===== config.mk =====
export PLATFORM = ihp-sg13g2
export DESIGN_NAME = uart_tx_arbiter
export DESIGN_NICKNAME = d
export VERILOG_FILES = /design/src/rtl/uart_tx_arbiter_pkg.sv /design/src/rtl/uart_tx_arbiter_rr_arbiter.sv /design/src/rtl/uart_tx_arbiter.sv
export SDC_FILE = /design/constraint.sdc
export NUM_CORES = 1
export LEC_CHECK = 0
export BUFFER_PORTS_ARGS = -buffer_cell sg13g2_buf_2
export CAP_MARGIN = 20
export CELL_PAD_IN_SITES_DETAIL_PLACEMENT = 1
export CELL_PAD_IN_SITES_GLOBAL_PLACEMENT = 1
export CORE_UTILIZATION = 30
export DETAILED_ROUTE_END_ITERATION = 6
export PLACE_DENSITY = 0.68
export REMOVE_ABC_BUFFERS = 1
export SLEW_MARGIN = 10
export SYNTH_ARGS = -nofsm -noshare
export SYNTH_HDL_FRONTEND = slang
export SYNTH_SLANG_ARGS = --single-unit
export TNS_END_PERCENT = 100

===== constraint.sdc =====
create_clock -name clk -period 1.1 [get_ports clk]
set_input_delay 0.055 -clock clk [delete_from_list [all_inputs] [get_ports clk]]
set_output_delay 0.055 -clock clk [all_outputs]
set_load 0.02 [all_outputs]

===== src/rtl/uart_tx_arbiter_pkg.sv =====
// Shared types and frame constants for the arbitrated UART transmitter.
package uart_tx_arbiter_pkg;

    // Transmit FSM states, in the order a frame walks through them.
    typedef enum logic [2:0] {
        ST_IDLE,
        ST_WAIT,
        ST_START,
        ST_DATA,
        ST_STOP
    } state_e;

    // Line levels for the framing bits; the idle level equals the stop level.
    localparam logic START_BIT = 1'b0;
    localparam logic STOP_LVL  = 1'b1;

endpackage


===== src/rtl/uart_tx_arbiter_rr_arbiter.sv =====
// Combinational round-robin picker: starting one past ptr_i, the first asserted
// request wins. Kept free of UART specifics so other arbiters can reuse it.
module rr_arbiter #(
    parameter int N  = 4,
    parameter int IW = $clog2(N)
) (
    input  logic [N-1:0]  req_i,
    input  logic [IW-1:0] ptr_i,
    output logic [N-1:0]  gnt_o,
    output logic [IW-1:0] idx_o,
    output logic          any_o
);

    int          cand;
    logic [IW-1:0] cand_idx;

    // Scan ptr+1, ptr+2, ... wrapping at N; the first hit is the winner.
    always_comb begin
        gnt_o    = '0;
        idx_o    = '0;
        any_o    = 1'b0;
        cand     = 0;
        cand_idx = '0;
        for (int k = 1; k <= N; k++) begin
            cand     = (int'(ptr_i) + k) % N;
            cand_idx = IW'(cand);
            if (!any_o && req_i[cand_idx]) begin
                any_o           = 1'b1;
                gnt_o[cand_idx] = 1'b1;
                idx_o           = cand_idx;
            end
        end
    end

endmodule


===== src/rtl/uart_tx_arbiter.sv =====
// Round-robin shared UART transmitter: accepts one byte per grant from
// NUM_REQ clients and sends it as 8N1/8N2, one bit per external baud_tick.
module uart_tx_arbiter
    import uart_tx_arbiter_pkg::*;
#(
    parameter int NUM_REQ   = 4,
    parameter int DATA_W    = 8,
    parameter int STOP_BITS = 1,
    localparam int IW       = $clog2(NUM_REQ)
) (
    input  logic                      clk,
    input  logic                      rst_n,
    input  logic                      baud_tick,
    input  logic [NUM_REQ-1:0]        req_valid,
    input  logic [NUM_REQ*DATA_W-1:0] req_data,
    output logic [NUM_REQ-1:0]        req_ready,
    output logic [IW-1:0]             grant_id,
    output logic                      busy,
    output logic                      tx
);

    localparam int            BW        = $clog2(DATA_W);
    localparam logic [BW-1:0] BIT_LAST  = BW'(DATA_W - 1);
    localparam logic          STOP_LAST = 1'(STOP_BITS - 1);

    state_e              state_q;
    logic [IW-1:0]       ptr_q;
    logic [IW-1:0]       grant_id_q;
    logic                busy_q;
    logic                tx_q;
    logic [BW-1:0]       bit_cnt_q;
    logic                stop_cnt_q;
    logic [DATA_W-1:0]   shift_q;

    logic [NUM_REQ-1:0]  arb_gnt;
    logic [IW-1:0]       arb_idx;
    logic                arb_any;
    logic                accept;
    logic [DATA_W-1:0]   sel_data;

    rr_arbiter #(
        .N  (NUM_REQ),
        .IW (IW)
    ) u_rr (
        .req_i (req_valid),
        .ptr_i (ptr_q),
        .gnt_o (arb_gnt),
        .idx_o (arb_idx),
        .any_o (arb_any)
    );

    // Ready is only offered in IDLE and never while reset is held.
    assign accept    = rst_n && (state_q == ST_IDLE) && arb_any;
    assign req_ready = accept ? arb_gnt : '0;
    assign grant_id  = grant_id_q;
    assign busy      = busy_q;
    assign tx        = tx_q;

    // Pick the byte slice belonging to the current winner.
    always_comb begin
        sel_data = '0;
        for (int i = 0; i < NUM_REQ; i++) begin
            if (arb_gnt[i]) begin
                sel_data = req_data[i*DATA_W +: DATA_W];
            end
        end
    end

    // Shift register: loaded on accept, advanced as each data bit is put on the line.
    always_ff @(posedge clk) begin
        if (accept) begin
            shift_q <= sel_data;
        end else if (baud_tick &&
                     ((state_q == ST_START) ||
                      ((state_q == ST_DATA) && (bit_cnt_q != BIT_LAST)))) begin
            shift_q <= shift_q >> 1;
        end
    end

    // Frame FSM with registered line, busy flag, grant index and RR pointer.
    always_ff @(posedge clk or negedge rst_n) begin
        if (!rst_n) begin
            state_q    <= ST_IDLE;
            ptr_q      <= IW'(NUM_REQ - 1);
            grant_id_q <= '0;
            busy_q     <= 1'b0;
            tx_q       <= STOP_LVL;
            bit_cnt_q  <= '0;
            stop_cnt_q <= 1'b0;
        end else begin
            case (state_q)
                ST_IDLE: begin
                    // A tick here is ignored; the start bit waits for the next one.
                    if (accept) begin
                        grant_id_q <= arb_idx;
                        ptr_q      <= arb_idx;
                        busy_q     <= 1'b1;
                        state_q    <= ST_WAIT;
                    end
                end
                ST_WAIT: begin
                    if (baud_tick) begin
                        tx_q    <= START_BIT;
                        state_q <= ST_START;
                    end
                end
                ST_START: begin
                    if (baud_tick) begin
                        tx_q      <= shift_q[0];
                        bit_cnt_q <= '0;
                        state_q   <= ST_DATA;
                    end
                end
                ST_DATA: begin
                    if (baud_tick) begin
                        if (bit_cnt_q == BIT_LAST) begin
                            tx_q       <= STOP_LVL;
                            stop_cnt_q <= 1'b0;
                            state_q    <= ST_STOP;
                        end else begin
                            tx_q      <= shift_q[0];
                            bit_cnt_q <= bit_cnt_q + BW'(1);
                        end
                    end
                end
                ST_STOP: begin
                    if (baud_tick) begin
                        if (stop_cnt_q == STOP_LAST) begin
                            busy_q  <= 1'b0;
                            state_q <= ST_IDLE;
                        end else begin
                            stop_cnt_q <= stop_cnt_q + 1'b1;
                        end
                    end
                end
                default: begin
                    busy_q  <= 1'b0;
                    tx_q    <= STOP_LVL;
                    state_q <= ST_IDLE;
                end
            endcase
        end
    end

endmodule

# --- Yosys cells after proc, flatten, opt, wreduce, memory -nomap -nowiden ---
# Index checks and enable logic that the tools add are counted.
op_classes:
  add_sub_neg: 6
  bitwise: 5
  n_mux: 61
  reduce_logical: 27
  order_cmp: 8
  eq_ne: 14
op_table:
  columns: ["cell", "count"]
  rows:
  - ["8-bit two-way mux", 6]
  - ["3-bit two-way mux", 10]
  - ["1-bit two-way mux", 23]
  - ["4-bit two-way mux", 5]
  - ["4-bit AND reduction", 4]
  - ["3-bit one-hot mux with 5 select lines", 1]
  - ["2-bit inequality test, second input constant", 7]
  - ["2-bit by 3-bit less-than comparator with 1-bit output, second input constant", 4]
  - ["4-bit bitwise OR", 3]
  - ["1-bit logical AND", 11]
  - ["1-bit binary-select mux with 2-bit select", 4]
  - ["1-bit demux with 2-bit select", 4]
  - ["2-bit by 1-bit >= comparator with 1-bit output, second input constant", 4]
  - ["2-bit two-way mux", 4]
  - ["7-bit AND reduction", 1]
  - ["3-bit by 2-bit equality test with 1-bit output, second input constant", 2]
  - ["3-bit equality test, second input constant", 2]
  - ["3-bit one-hot mux with 2 select lines", 1]
  - ["2-bit nonzero test", 3]
  - ["2-bit by 1-bit adder with 2-bit output, second input constant", 2]
  - ["2-bit adder, second input constant", 2]
  - ["1-bit one-hot mux with 4 select lines", 1]
  - ["3-bit by 1-bit adder with 3-bit output, second input constant", 1]
  - ["3-bit by 1-bit equality test with 1-bit output, second input constant", 1]
  - ["other kinds (12)", 15]
word_totals:
  inputBits: 39
  output_inout_bits: 8
  wordCells: 129
  regBits: 21

# --- Logic depth before layout (Yosys ltp) ---
# Gate-level depths: netlist of run 1.
logic_depth:
  ltp_word: 18
  mapped_depth: 7
  ltp_nobuf: 5

# --- Modules after synthesis ---
# Synthesis of run 1 repeated with hierarchy kept, for this count alone.
hier_totals:
  hier_cells: 203
  hier_area_um2: 2814.0
modules_own_cells:
  columns: ["mod", "n_inst", "cells_each", "area_per_inst_um2", "seq_area_each_um2"]
  rows:
  - ["uart_tx_arbiter", 1, 166, 2471.1, 979.8]
  - ["rr_arbiter", 1, 37, 342.9, 0.0]

# --- Worst setup path before layout of run 1 ---
# No wires, ideal clock.
synth_path:
  path_kind: "reg-to-reg"
  from: "register ptr_q[1]"
  to: "register shift_q[3]"
  synth_period_minus_slack_ns: 0.973
  arrival_time_ns: 0.850
  path_buffers: 2
  setup_ns: 0.123
  t_required_ns: 0.977
  slack_ns: 0.127
  path_stages_with_launch: 8
  cell_sequence: "dfrbpq_1 buf_8 a21o_1 a221oi_1 buf_2 a21o_1 nor4_1 o21ai_1"
synth_between:
  elab_chain_len: 18
  elab_cells_between_ends: 56
  classes_between: "add/sub (4); order compare (8); mux (29); bitwise (3); reduce/logical (12)"
synth_rtl:
  columns: ["item", "line_no", "text"]
  rows:
  - ["start, declared", "uart_tx_arbiter.sv:27", "logic [IW-1:0] ptr_q;"]
  - ["start signal, assigned", "uart_tx_arbiter.sv:84", "ptr_q <= IW'(NUM_REQ - 1);"]
  - ["start signal, assigned", "uart_tx_arbiter.sv:96", "ptr_q <= arb_idx;"]
  - ["parallel branches: the longest is 18 deep, another holds 2-bit by 3-bit less-than comparator with 1-bit output", null, null]
  - ["end signal, assigned", "uart_tx_arbiter.sv:72", "shift_q <= sel_data;"]
  - ["end signal, assigned", "uart_tx_arbiter.sv:76", "shift_q <= shift_q >> 1;"]
  - ["end, declared", "uart_tx_arbiter.sv:33", "logic [DATA_W-1:0] shift_q;"]
# Several ways; the timed one is not identified. The select of a mux whose other input is x is not followed.
# A chain may end at the register's enable or synchronous reset.

# --- Worst setup path in the final report of run 1 ---
layout_path:
  from: "register ptr_q[1]"
  to: "output req_ready[0]"
layout_between:
  elab_chain_len: 15
  elab_cells_between_ends: 51
  classes_between: "add/sub (4); order compare (8); mux (25); bitwise (3); reduce/logical (11)"
layout_rtl:
  columns: ["item", "line_no", "text"]
  rows:
  - ["parallel branches: the longest is 14 deep, another holds 2-bit by 3-bit less-than comparator with 1-bit output", null, null]
  - ["4-bit two-way mux *", "uart_tx_arbiter.sv:54", "assign req_ready = accept ? arb_gnt : '0;"]
  - ["end, declared", "uart_tx_arbiter.sv:16", "output logic [NUM_REQ-1:0] req_ready,"]
# Every way passes the cells marked *. The select of a mux whose other input is x is not followed.

==> summary.md, run 1 <==
| Metric | Value |
|---|---|
| Largest area contributor in the netlist | dfrbpq_1 |
| Netlist cell types | 31 |
| Final nets | 323 |
| Clk buf depth | 2 |
| Slew HR | 0.908 |
| Top cells by area, synth | dfrbpq_1 38%, a21oi_1 8.4%, o21ai_1 6.0%, a21o_1 4.9%, inv_1 4.4% |
| Setup crit end kind | output pin |
| Total wire length | 7180 microns |
| Drc violations | 0 |
| DR pass1 iterations | 4 |
| Via Count | 1,638 |
| DP HPWL | 5490 microns |
| Total grt overflow | 0 |
| Initial Utilization | 0.309 |
| Synth Cell Area | 2590 sq um |
| Yosys reg bits | 20 |
| Yosys Warn Count | 1 |
| Critical path startpoint | ptr_q[1]$_DFFE_PN1P_ |
| Clk_skew | 0.00359 ns |
| Syn Inst Count | 182 |
| Setup TNS Final | 0 ns |
| Arr. time, crit path | 1.04 ns |
| Wire per inst | 25.5 microns |
| Most used flip-flop cell after synthesis | dfrbpq_1 |
| Die width | 128 microns |
| Iteration-0 DRC Markers | 64 |
| Vias in the first global route | 1,723 |
| Min Tclk post-route | 1.10 ns |
| First-pass GRT wire length | 10,900 microns |
| Routed vias/inst | 5.81 |
| Final hold viol count | 0 |
| Count of pins over their slew limit | 0 |
| I/O pin total | 47 |
| Routed Antenna Nets | 0 |
| Sequential fraction of the synthesis area | 0.379 |
| Max cap viols | 0 |
| Core Box Area | 8360 sq um |
| Period utilization | 0.997 |
| CTS Buf Count | 5 |
| Die ar. | 16,300 sq um |
| Initial antenna violation count | 0 |
| Cell area power density | 809 nW/um^2 |
| Post-synth top area share | 0.379 |
| Outcome | completed |
| Die height | 128 microns |
| Pins over their fanout limit | 0 |
| Clock Latency Late Sink | 0.19 ns |
| IO Port Bufs | 46 |
| Startpoint types | flop |
| Share of cells above drive strength 1 | 0.298 |
| Setup-failing EPs final | 0 |
| Num Clock Sinks | 20 |
| RSZ-0062 raised after global routing | yes |
| Critical path required time | 1.04 ns |
| Critical path type | flop to output pin |
| Worst Path Max Fanout | 6 |
| Area growth, synth to finish | 36.5% |
| # rows | 24 |
| GRT Total Usage | 0.0604 |
| Peak supply drop | 7.63 mV |
| Clock Root Buffer | buf_4 |
| Worst Tran Pin Value | 0.230 ns |
| Final RePlAce weighted congestion | 0.523 |
| Antenna diodes | 0 |
| Worst min-delay path category | primary input to flop |
| Final Core Density | 0.422 |
| Top achievable clock speed | 0.912 GHz |
| Well Taps | 0 |
| CTS tree | built |
| H-tree depth | 2 |
| Largest net degree at the start of global routing | 9 |
| Clk slew on worst S/H paths | 0.04 ns |
| Min-Delay Startpoint | req_data[31] |
| Leakage power | 0.290 uW |
| Mapped Avg Cell Area | 14.2 sq um |
| Reg-to-Reg Start | ptr_q[1]$_DFFE_PN1P_ |
[critical path, cell delays in order (launching register included)]
cell,delay [ns]
dfrbpq_2,0.21
a21o_1,0.11
a221oi_1,0.13
buf_2,0.12
buf_8,0.07
nor2b_2,0.12
buf_8,0.09
[final cells by class]
cell class / instances / area, sq um
Tie cell: 8 / 58.1
Multi-Input combinational cell: 130 / 1390
Inverter: 21 / 114
Fill cell: 648 / 4830
Sequential cell: 20 / 985
Timing Repair Buffer: 98 / 911
Clock buffer: 5 / 72.6
[registers in the layout (all words and copies together), names as in the netlist]
signal / count
tx: 1
busy: 1
bit_cnt_q: 3
shift_q: 8
state_q: 3
ptr_q: 2
grant_id: 2
[layer usage]
metal   vias up  wire length (microns)  GRT usage
Metal1      865                      -          -
Metal2      755                   4320      0.164
Metal3       18                   2790     0.0873
Metal4        0                     66          0
Metal5        -                      0          0
[repair_timing]
action                                  in CTS  in global routing
setup buffers                                7                 13
resized for setup                           12                 17
endpoints found under the setup margin      11                 14
pin swaps                                    2                 11
hold buffers                                 0                  0
[synthesized netlist by cell type, types with 2 or more instances]
| master | count |
|---|---|
| nor2_1 | 9 |
| and2_1 | 5 |
| o21ai_1 | 17 |
| nand3_1 | 4 |
| a22oi_1 | 10 |
| buf_4 | 3 |
| buf_8 | 2 |
| nor4_1 | 5 |
| nand2b_1 | 5 |
| nor3_1 | 3 |
| a21o_1 | 10 |
| inv_1 | 21 |
| buf_2 | 4 |
| nor2b_1 | 5 |
| a221oi_1 | 5 |
| dfrbpq_1 | 20 |
| a21oi_1 | 24 |
| and4_1 | 5 |
| nand2_1 | 9 |
| or2_1 | 3 |
| nand4_1 | 3 |
[stage by stage]
stage / instance area [sq um] / std cells / setup slack, ns / hold WS, ns / total power (uW)
6_report: 3530 / 282 / 0.00296 / 0.0853 / 2860
5_1_grt: 3530 / 282 / -0.0922 / 0.0929 / 3030
4_1_cts: 3330 / 269 / -0.0144 / 0.0673 / 2790
3_5_place_dp: 3130 / 258 / -0.0253 / 0.269 / 2390
3_3_place_gp: 3130 / 258 / 0.0221 / 0.276 / 2360
2_1_floorplan: 2460 / 179 / -0.470 / 0.152 / 2010
[path summary, 6_finish.rpt]
kind                                            endpoint  slack, ns  cells after the start
worst max-delay path                        req_ready[0]      0.003                      6
worst min-delay path            shift_q[7]$_SDFFCE_PN0P_       0.09                      3
worst max register to register      shift_q[5]$_DFFE_PP_       0.03                      7
worst min register to register          busy$_DFFE_PN0P_       0.29                      2
max in group asynchronous       bit_cnt_q[1]$_DFFE_PN0P_       0.56                      3
min in group asynchronous           ptr_q[1]$_DFFE_PN1P_       0.24                      2
[cells in the final DEF (no fill, tap or decap), types with 5 or more instances in the layout]
master	n
a221oi_1	5
nand2b_1	5
nand2_1	6
buf_1	39
a21oi_1	22
tiehi	8
inv_1	21
o21ai_1	17
buf_4	6
dfrbpq_1	17
buf_2	52
a22oi_1	10
buf_8	6
and4_1	5
a21o_1	9
nor2_1	9
[kinds of logic (layout without fill, tap and decap cells)]
| kind of cell | Yosys count | count (layout) | synth area share |
|---|---|---|---|
| other | 1 | 8 | 0.00281 |
| AOI/OAI and AO/OA | 66 | 66 | 0.263 |
| and+or+nand+nor | 62 | 62 | 0.230 |
| muxes | 2 | 2 | 0.0147 |
| DFF | 20 | 20 | 0.379 |
| buffers and inverters | 31 | 124 | 0.111 |
[power breakdown]
group | internal (uW) | switching (uW)
logic | 488 | 555
registers | 1360 | 125
clock network | 167 | 161
Power figures use the tool's default switching activity.
==> inputs of run 2 (changes only) <==
BUFFER_PORTS_ARGS = -buffer_cell sg13g2_buf_1   (was -buffer_cell sg13g2_buf_2)
CELL_PAD_IN_SITES_DETAIL_PLACEMENT = 0   (was 1)
==> run 2 against run 1 <==
  * Clock skew increased by 0.0016 ns
  * Final area decreased by 2.8%
  * Clock power increased by 2%
  * Combinational power decreased by 7%
  * Critical endpoint unchanged
  * Worst setup slack improved by 0.0093 ns
  * Sequential cell count unchanged
==> summary.md, run 2 (same netlist as run 1, synthesis figures left out) <==
| Metric | Value |
|---|---|
| Outcome | completed |
| Metal4 WL post-DR | 121 microns (+83%) |
| Worst setup margin | 0.0122 ns (+0.00927 ns) |
| GRT Total Usage | 0.0526 (-0.00781) |
| Die width | 128 microns (unchanged) |
| Most flop-heavy register | shift_q |
| Final RePlAce weighted congestion | 0.559 (+7.0%) |
| Antenna diodes | 0 (unchanged) |
| Min Tclk post-route | 1.09 ns (-0.00927 ns) |
| Critical path required time | 1.04 ns (about the same) |
| CTS Buf Count | 5 (unchanged) |
| Peak supply drop | 4.57 mV (-40%) |
| Period utilization | 0.989 (-0.00843) |
| DP HPWL | 5040 microns (-8.1%) |
| Setup crit end kind | output pin |
| Routed Antenna Nets | 0 (unchanged) |
| Drc violations | 0 (unchanged) |
| Commonest non-fill, non-tap cell in the layout | buf_1 |
| Seq. cell area | 987 sq um (+0.18%) |
| Count of pins over their slew limit | 0 (unchanged) |
| DR pass1 iterations | 4 (unchanged) |
| Max reg flops | 8 (unchanged) |
| RSZ-0062 raised after global routing | yes |
| I/O pin total | 47 (unchanged) |
| Die height | 128 microns (unchanged) |
| Place WS | 0.00874 ns (+0.0341 ns) |
| Routed vias/inst | 5.53 (-4.8%) |
| First-pass GRT wire length | 9490 microns (-13%) |
| Critical path type | flop to output pin |
| Pins over their fanout limit | 0 (unchanged) |
| IO Port Bufs | 46 (unchanged) |
| Initial antenna violation count | 0 (unchanged) |
| Multi-input gate area | 1390 sq um (-0.13%) |
| Vias in the first global route | 1,574 (-8.6%) |
| Arr. time, crit path | 1.03 ns (about the same) |
| Wire length on Metal2 | 3420 microns (-21%) |
| Num Clock Sinks | 20 (unchanged) |
| Final hold viol count | 0 (unchanged) |
| Wire per inst | 22.1 microns (-13%) |
| Slew HR | 0.921 (+0.0123) |
| Worst Tran Pin Value | 0.199 ns (-0.0309 ns) |
| Worst min-delay path category | primary input to flop |
| Top achievable clock speed | 0.919 GHz (+0.85%) |
| H-tree depth | 2 (unchanged) |
| Cell area power density | 813 nW/um^2 (+0.49%) |
| Largest net degree at the start of global routing | 9 (unchanged) |
| CTS tree | built |
| Max cap viols | 0 (unchanged) |
| Startpoint types | flop |
| DR WL Metal3 | 2570 microns (-8.1%) |
| Hold Buf Count CTS | 0 (unchanged) |
| Total wire length | 6110 microns (-15%) |
| Design area | 3430 sq um (-2.8%) |
| Largest regs | shift_q: 8 flops, bit_cnt_q: 3 flops, state_q: 3 flops |
| Placed instance area | 3100 sq um (-0.98%) |
| Iteration-0 DRC Markers | 104 (+63%) |
| Setup-failing EPs final | 0 (unchanged) |
| # rows | 24 (unchanged) |
| Share of cells above drive strength 1 | 0.152 (-0.146) |
| Worst Path Max Fanout | 7 (+1) |
| Core Box Area | 8360 sq um (unchanged) |
| Clk_skew | 0.00515 ns (+0.00156 ns) |
| Clk slew on worst S/H paths | 0.04 ns (about the same) |
| Clock Latency Late Sink | 0.19 ns (about the same) |
| Filler Cells Inserted | 575 (-11%) |
| Area growth, synth to finish | 32.6% |
| Well Taps | 0 (unchanged) |
| Clock Root Buffer | buf_4 |
| Total grt overflow | 0 (unchanged) |
| Via Count | 1,532 (-6.5%) |
| Die ar. | 16,300 sq um (unchanged) |
| Initial Utilization | 0.309 (unchanged) |
| Clk buf depth | 2 (unchanged) |
| Final nets | 318 (-1.5%) |
| Most frequent cells in the layout | 76 x buf_1, 22 x a21oi_1, 21 x inv_1 |
| Leakage power | 0.315 uW (+8.4%) |
==> run 2: power by group <==
group / total, uW / switching (uW) / internal (uW)
Clock: 335 / 167 / 167
Combinational: 971 / 512 / 460
Sequential: 1480 / 120 / 1360
==> run 2: final timing paths <==
kind / endpoint / start / depth (start not counted) / slack [ns]
max: req_ready[0] / ptr_q[1]$_DFFE_PN1P_ / 5 / 0.01
min: shift_q[7]$_SDFFCE_PN0P_ / req_data[31] / 3 / 0.08
max reg2reg: shift_q[3]$_DFFE_PP_ / ptr_q[1]$_DFFE_PN1P_ / 7 / 0.01
min reg2reg: busy$_DFFE_PN0P_ / busy$_DFFE_PN0P_ / 2 / 0.29
max in group asynchronous: state_q[0]$_DFFE_PN0P_ / rst_n / 3 / 0.57
min in group asynchronous: ptr_q[1]$_DFFE_PN1P_ / rst_n / 2 / 0.26
==> run 2: area by class of cell <==
type / count / area share
sequential: 20 / 0.288
inverter: 21 / 0.0333
clock buffer: 5 / 0.0212
timing repair buffer: 93 / 0.237
tie: 8 / 0.0169
multi-input combinational: 130 / 0.404
==> run 2: routing by layer <==
layer   track usage  vias up  part of all wire
Metal5            0        -                 0
Metal1            -      851                 -
Metal2        0.138      661              0.56
Metal4            0        0             0.020
Metal3       0.0791       20              0.42
==> run 2: timing repair <==
item | CTS | global route
pin swaps | 4 | 7
resized for setup | 10 | 19
setup buffers | 8 | 6
setup endpoints to repair | 3 | 13
==> run 2: worst max-delay path, cell delays in order, from the launching register on <==
cell and delay [ns]:
dfrbpq_2 0.21, a21o_1 0.11, a221oi_1 0.18, buf_8 0.13, nor2b_2 0.10, buf_2 0.10
==> run 2: per-stage QoR <==
stage               power [uW]  TNS (ns)  utilization  instances  hold slack [ns]
finish                    2790         0        0.410        277           0.0759
global route              2980    -0.223        0.410        277           0.0799
CTS                       2750  -0.00976        0.391        272           0.0741
detailed placement        2370         0        0.371        260            0.279
global placement          2360   -0.0107        0.371        260            0.276
floorplan                 2010     -5.31            -        179            0.152
==> inputs of run 3 (changes only) <==
PLACE_DENSITY = 0.67   (was 0.68)
SYNTH_HIERARCHICAL = 1   (was not set)
==> run 3 against run 2 <==
  * The run now ends with setup timing unresolved
  * Via count rose by 10%
  * Worst hold slack improved by 0.037 ns
  * Sequential share of layout area fell by 3.3 points
  * Final area rose by 13%
  * Largest power group is now combinational logic
  * Highest routed layer unchanged
==> summary.md, run 3 <==
| Metric | Value |
|---|---|
| Outcome | complete, but fails checks |
| Failing checks | setup timing |
| Pins over their fanout limit | 0 (unchanged) |
| Die height | 132 microns (+3.1%) |
| Die ar. | 17,400 sq um (+6.4%) |
| Worst setup margin | -0.130 ns (-0.142 ns) |
| Leakage power | 0.346 uW (+9.8%) |
| Startpoint types | flop |
| Syn Inst Count | 203 (+12%) |
| Most used flip-flop cell after synthesis | dfrbpq_1 |
| Min Tclk post-route | 1.23 ns (+0.142 ns) |
| Antenna diodes | 0 (unchanged) |
| Critical path startpoint | ptr_q[0]$_DFFE_PN1P_ |
| Total grt overflow | 0 (unchanged) |
| Slew HR | 0.883 (-0.0374) |
| Largest net degree at the start of global routing | 9 (unchanged) |
| DR pass1 iterations | 4 (unchanged) |
| Clk buf depth | 2 (unchanged) |
| Setup crit end kind | flop |
| Share of cells above drive strength 1 | 0.149 (-0.00289) |
| Clock Latency Late Sink | 0.19 ns (about the same) |
| Worst Path Max Fanout | 8 (+1) |
| Wire per inst | 20.2 microns (-8.3%) |
| Iteration-0 DRC Markers | 70 (-33%) |
| Total wire length | 6400 microns (+4.6%) |
| Placed cell count | 300 (+15%) |
| Area growth, synth to finish | 37.5% |
| DP HPWL | 5180 microns (+2.7%) |
| Sequential group share of total power | 0.442 (-0.090) |
| Commonest non-fill, non-tap cell in the layout | buf_1 |
| IO Port Bufs | 46 (unchanged) |
| Top cells by area, synth | dfrbpq_1 35%, nand3b_1 6.8%, o21ai_1 6.8%, a21oi_1 6.4%, inv_1 5.2% |
| Routed vias/inst | 5.34 (-3.4%) |
| Num Clock Sinks | 20 (unchanged) |
| Die width | 132 microns (+3.1%) |
| Hold Buf Count CTS | 0 (unchanged) |
| GRT Total Usage | 0.0510 (-0.00159) |
| Reg-to-Reg Start | ptr_q[0]$_DFFE_PN1P_ |
| Mapped Avg Cell Area | 13.9 sq um (-2.4%) |
| Fin cells | 316 (+14%) |
| Period utilization | 1.12 (+0.129) |
| Clk_skew | 0.00436 ns (-0.000785 ns) |
| Count of pins over their slew limit | 0 (unchanged) |
| Via Count | 1,689 (+10%) |
| Core Box Area | 9120 sq um (+9.0%) |
| Clk slew on worst S/H paths | 0.04 ns (about the same) |
| Seq. cell area | 985 sq um (-0.18%) |
| H-tree depth | 2 (unchanged) |
| Largest regs | shift_q: 8 flops, bit_cnt_q: 3 flops, state_q: 3 flops |
| Switching share of power | 0.293 (+0.00659) |
| Critical path type | flop to flop |
| Clock Root Buffer | buf_4 |
| RSZ-0062 raised after global routing | yes |
| Post-synth top area share | 0.348 (-0.0308) |
| Largest area contributor in the netlist | dfrbpq_1 |
| Top achievable clock speed | 0.813 GHz (-12%) |
| Logic pwr share | 0.459 (+0.111) |
| Sequential fraction of the synthesis area | 0.348 (-0.0308) |
| Critical path required time | 1.17 ns (+0.13 ns) |
| Max cap viols | 0 (unchanged) |
| Max reg flops | 8 (unchanged) |
| Final nets | 357 (+12%) |
| Cell with the most instances after synthesis | inv_1 |
| Final hold viol count | 0 (unchanged) |
| Netlist cell types | 28 (-9.7%) |
| R2R depth | 9 (+2) |
| Filler Cells Inserted | 602 (+4.7%) |
| Synth Cell Area | 2810 sq um (+8.8%) |
| CTS tree | built |
| Yosys Warn Count | 4 (+3) |
| Min-Delay Startpoint | req_data[31] |
| Final RePlAce weighted congestion | 0.543 (-2.9%) |
| Initial antenna violation count | 0 (unchanged) |
| Hold depth | 3 (unchanged) |
| CTS Buf Count | 5 (unchanged) |
| Cell area power density | 864 nW/um^2 (+6.3%) |
| Most frequent cells in the layout | 89 x buf_1, 25 x inv_1, 21 x o21ai_1 |
| Internal | 2360 uW (+19%) |
| Drc violations | 0 (unchanged) |
| Multi-input gate area | 1480 sq um (+7.1%) |
| Final Power | 3340 uW (+20%) |
| Part of the power in the clock network | 0.098 (-0.022) |
| Peak supply drop | 4.99 mV (+9.2%) |
| Well Taps | 0 (unchanged) |
| Yosys reg bits | 20 (unchanged) |
| Initial Utilization | 0.309 (-0.000588) |
| I/O pin total | 47 (unchanged) |
| Synth cell count leaders | 27 x inv_1, 21 x o21ai_1, 20 x a21oi_1, 20 x dfrbpq_1, 16 x nand2_1 |
| Setup-failing EPs final | 11 (+11) |
| Routed Antenna Nets | 0 (unchanged) |
| Sw power | 980 uW (+23%) |
| Most flop-heavy register | shift_q |
| Arr. time, crit path | 1.30 ns (+0.27 ns) |
| Vias in the first global route | 1,785 (+13%) |
| First-pass GRT wire length | 10,300 microns (+8.1%) |
| Worst min-delay path category | primary input to flop |
| # rows | 25 (+4.2%) |
| Worst Tran Pin Value | 0.293 ns (+0.0939 ns) |
-- run 3: changes by cell type after synthesis, sizes merged, moves of 3 or more --
cell and delta:
nor2b -3, nor4 -5, a221oi +5, inv +6, a22oi -7, buf +4, nand3b +14, and4 -5
and3 +5, o21ai +4, nand2 +9, a21oi -4
-- run 3: worst max-delay path, stage by stage (launching register included) --
cell and delay, ns:
dfrbpq_2 0.20, inv_4 0.04, and2_1 0.07, o21ai_1 0.11
a21oi_2 0.13, buf_8 0.11, nand3b_1 0.10, a221oi_1 0.15
nand3b_1 0.11, a21o_1 0.09
-- run 3: cells by family after synthesis --
family,share of synthesized area
AO/OA/AOI/OAI,0.236
buffers and inverters,0.133
flip-flops,0.348
multiplexers,0.0264
other,0.00258
AND/OR/NAND/NOR,0.254
-- run 3: layout make-up --
cell class,instances,area share
Timing Repair Buffer,115,0.287
Inverter,27,0.0408
Sequential cell,20,0.255
Tie cell,8,0.0150
Clock buffer,5,0.0188
Multi-Input combinational cell,141,0.384
-- run 3: power groups by stage --
stage / registers, uW / clock network (uW) / logic (uW)
6_report: 1480 / 329 / 1540
3_3_place_gp: 1470 / 0 / 1330
3_5_place_dp: 1480 / 0 / 1340
2_1_floorplan: 1500 / 0 / 741
4_1_cts: 1470 / 341 / 1420
5_1_grt: 1510 / 369 / 1700
-- run 3: path summary, 6_finish.rpt --
path	end	slack [ns]
min reg2reg	state_q[0]$_DFFE_PN0P_	0.28
min in group asynchronous	busy$_DFFE_PN0P_	0.29
max in group asynchronous	grant_id[0]$_DFFE_PN0P_	0.58
max reg2reg	shift_q[2]$_DFFE_PP_	-0.13
min	shift_q[7]$_SDFFCE_PN0P_	0.11
max	shift_q[2]$_DFFE_PP_	-0.13
-- run 3: stage by stage --
stage                     area (sq um)  worst slack, ns  setup TNS [ns]  hold slack, ns  utilization
after floorplan                   2640           -0.421           -3.42           0.140            -
after global placement            3530           -0.162           -1.07           0.277        0.387
after detailed placement          3530           -0.194           -1.26           0.281        0.387
after CTS                         3680           -0.144          -0.964          0.0939        0.403
after global routing              3870           -0.235           -2.01           0.122        0.424
final                             3870           -0.130          -0.915           0.113        0.424
-- run 3: what timing repair did --
item                       CTS  global route
gates resized for setup     16            21
pin swaps                    6            12
setup buffers                1            13
cloned                       0             0
setup endpoints to repair   12            12
-- run 3: layer usage --
metal	routed length, microns	vias up	global-route usage
Metal1	-	935	-
Metal2	3500	736	0.123
Metal3	2820	18	0.0846
Metal4	71	0	0.000813
Metal5	0	-	0
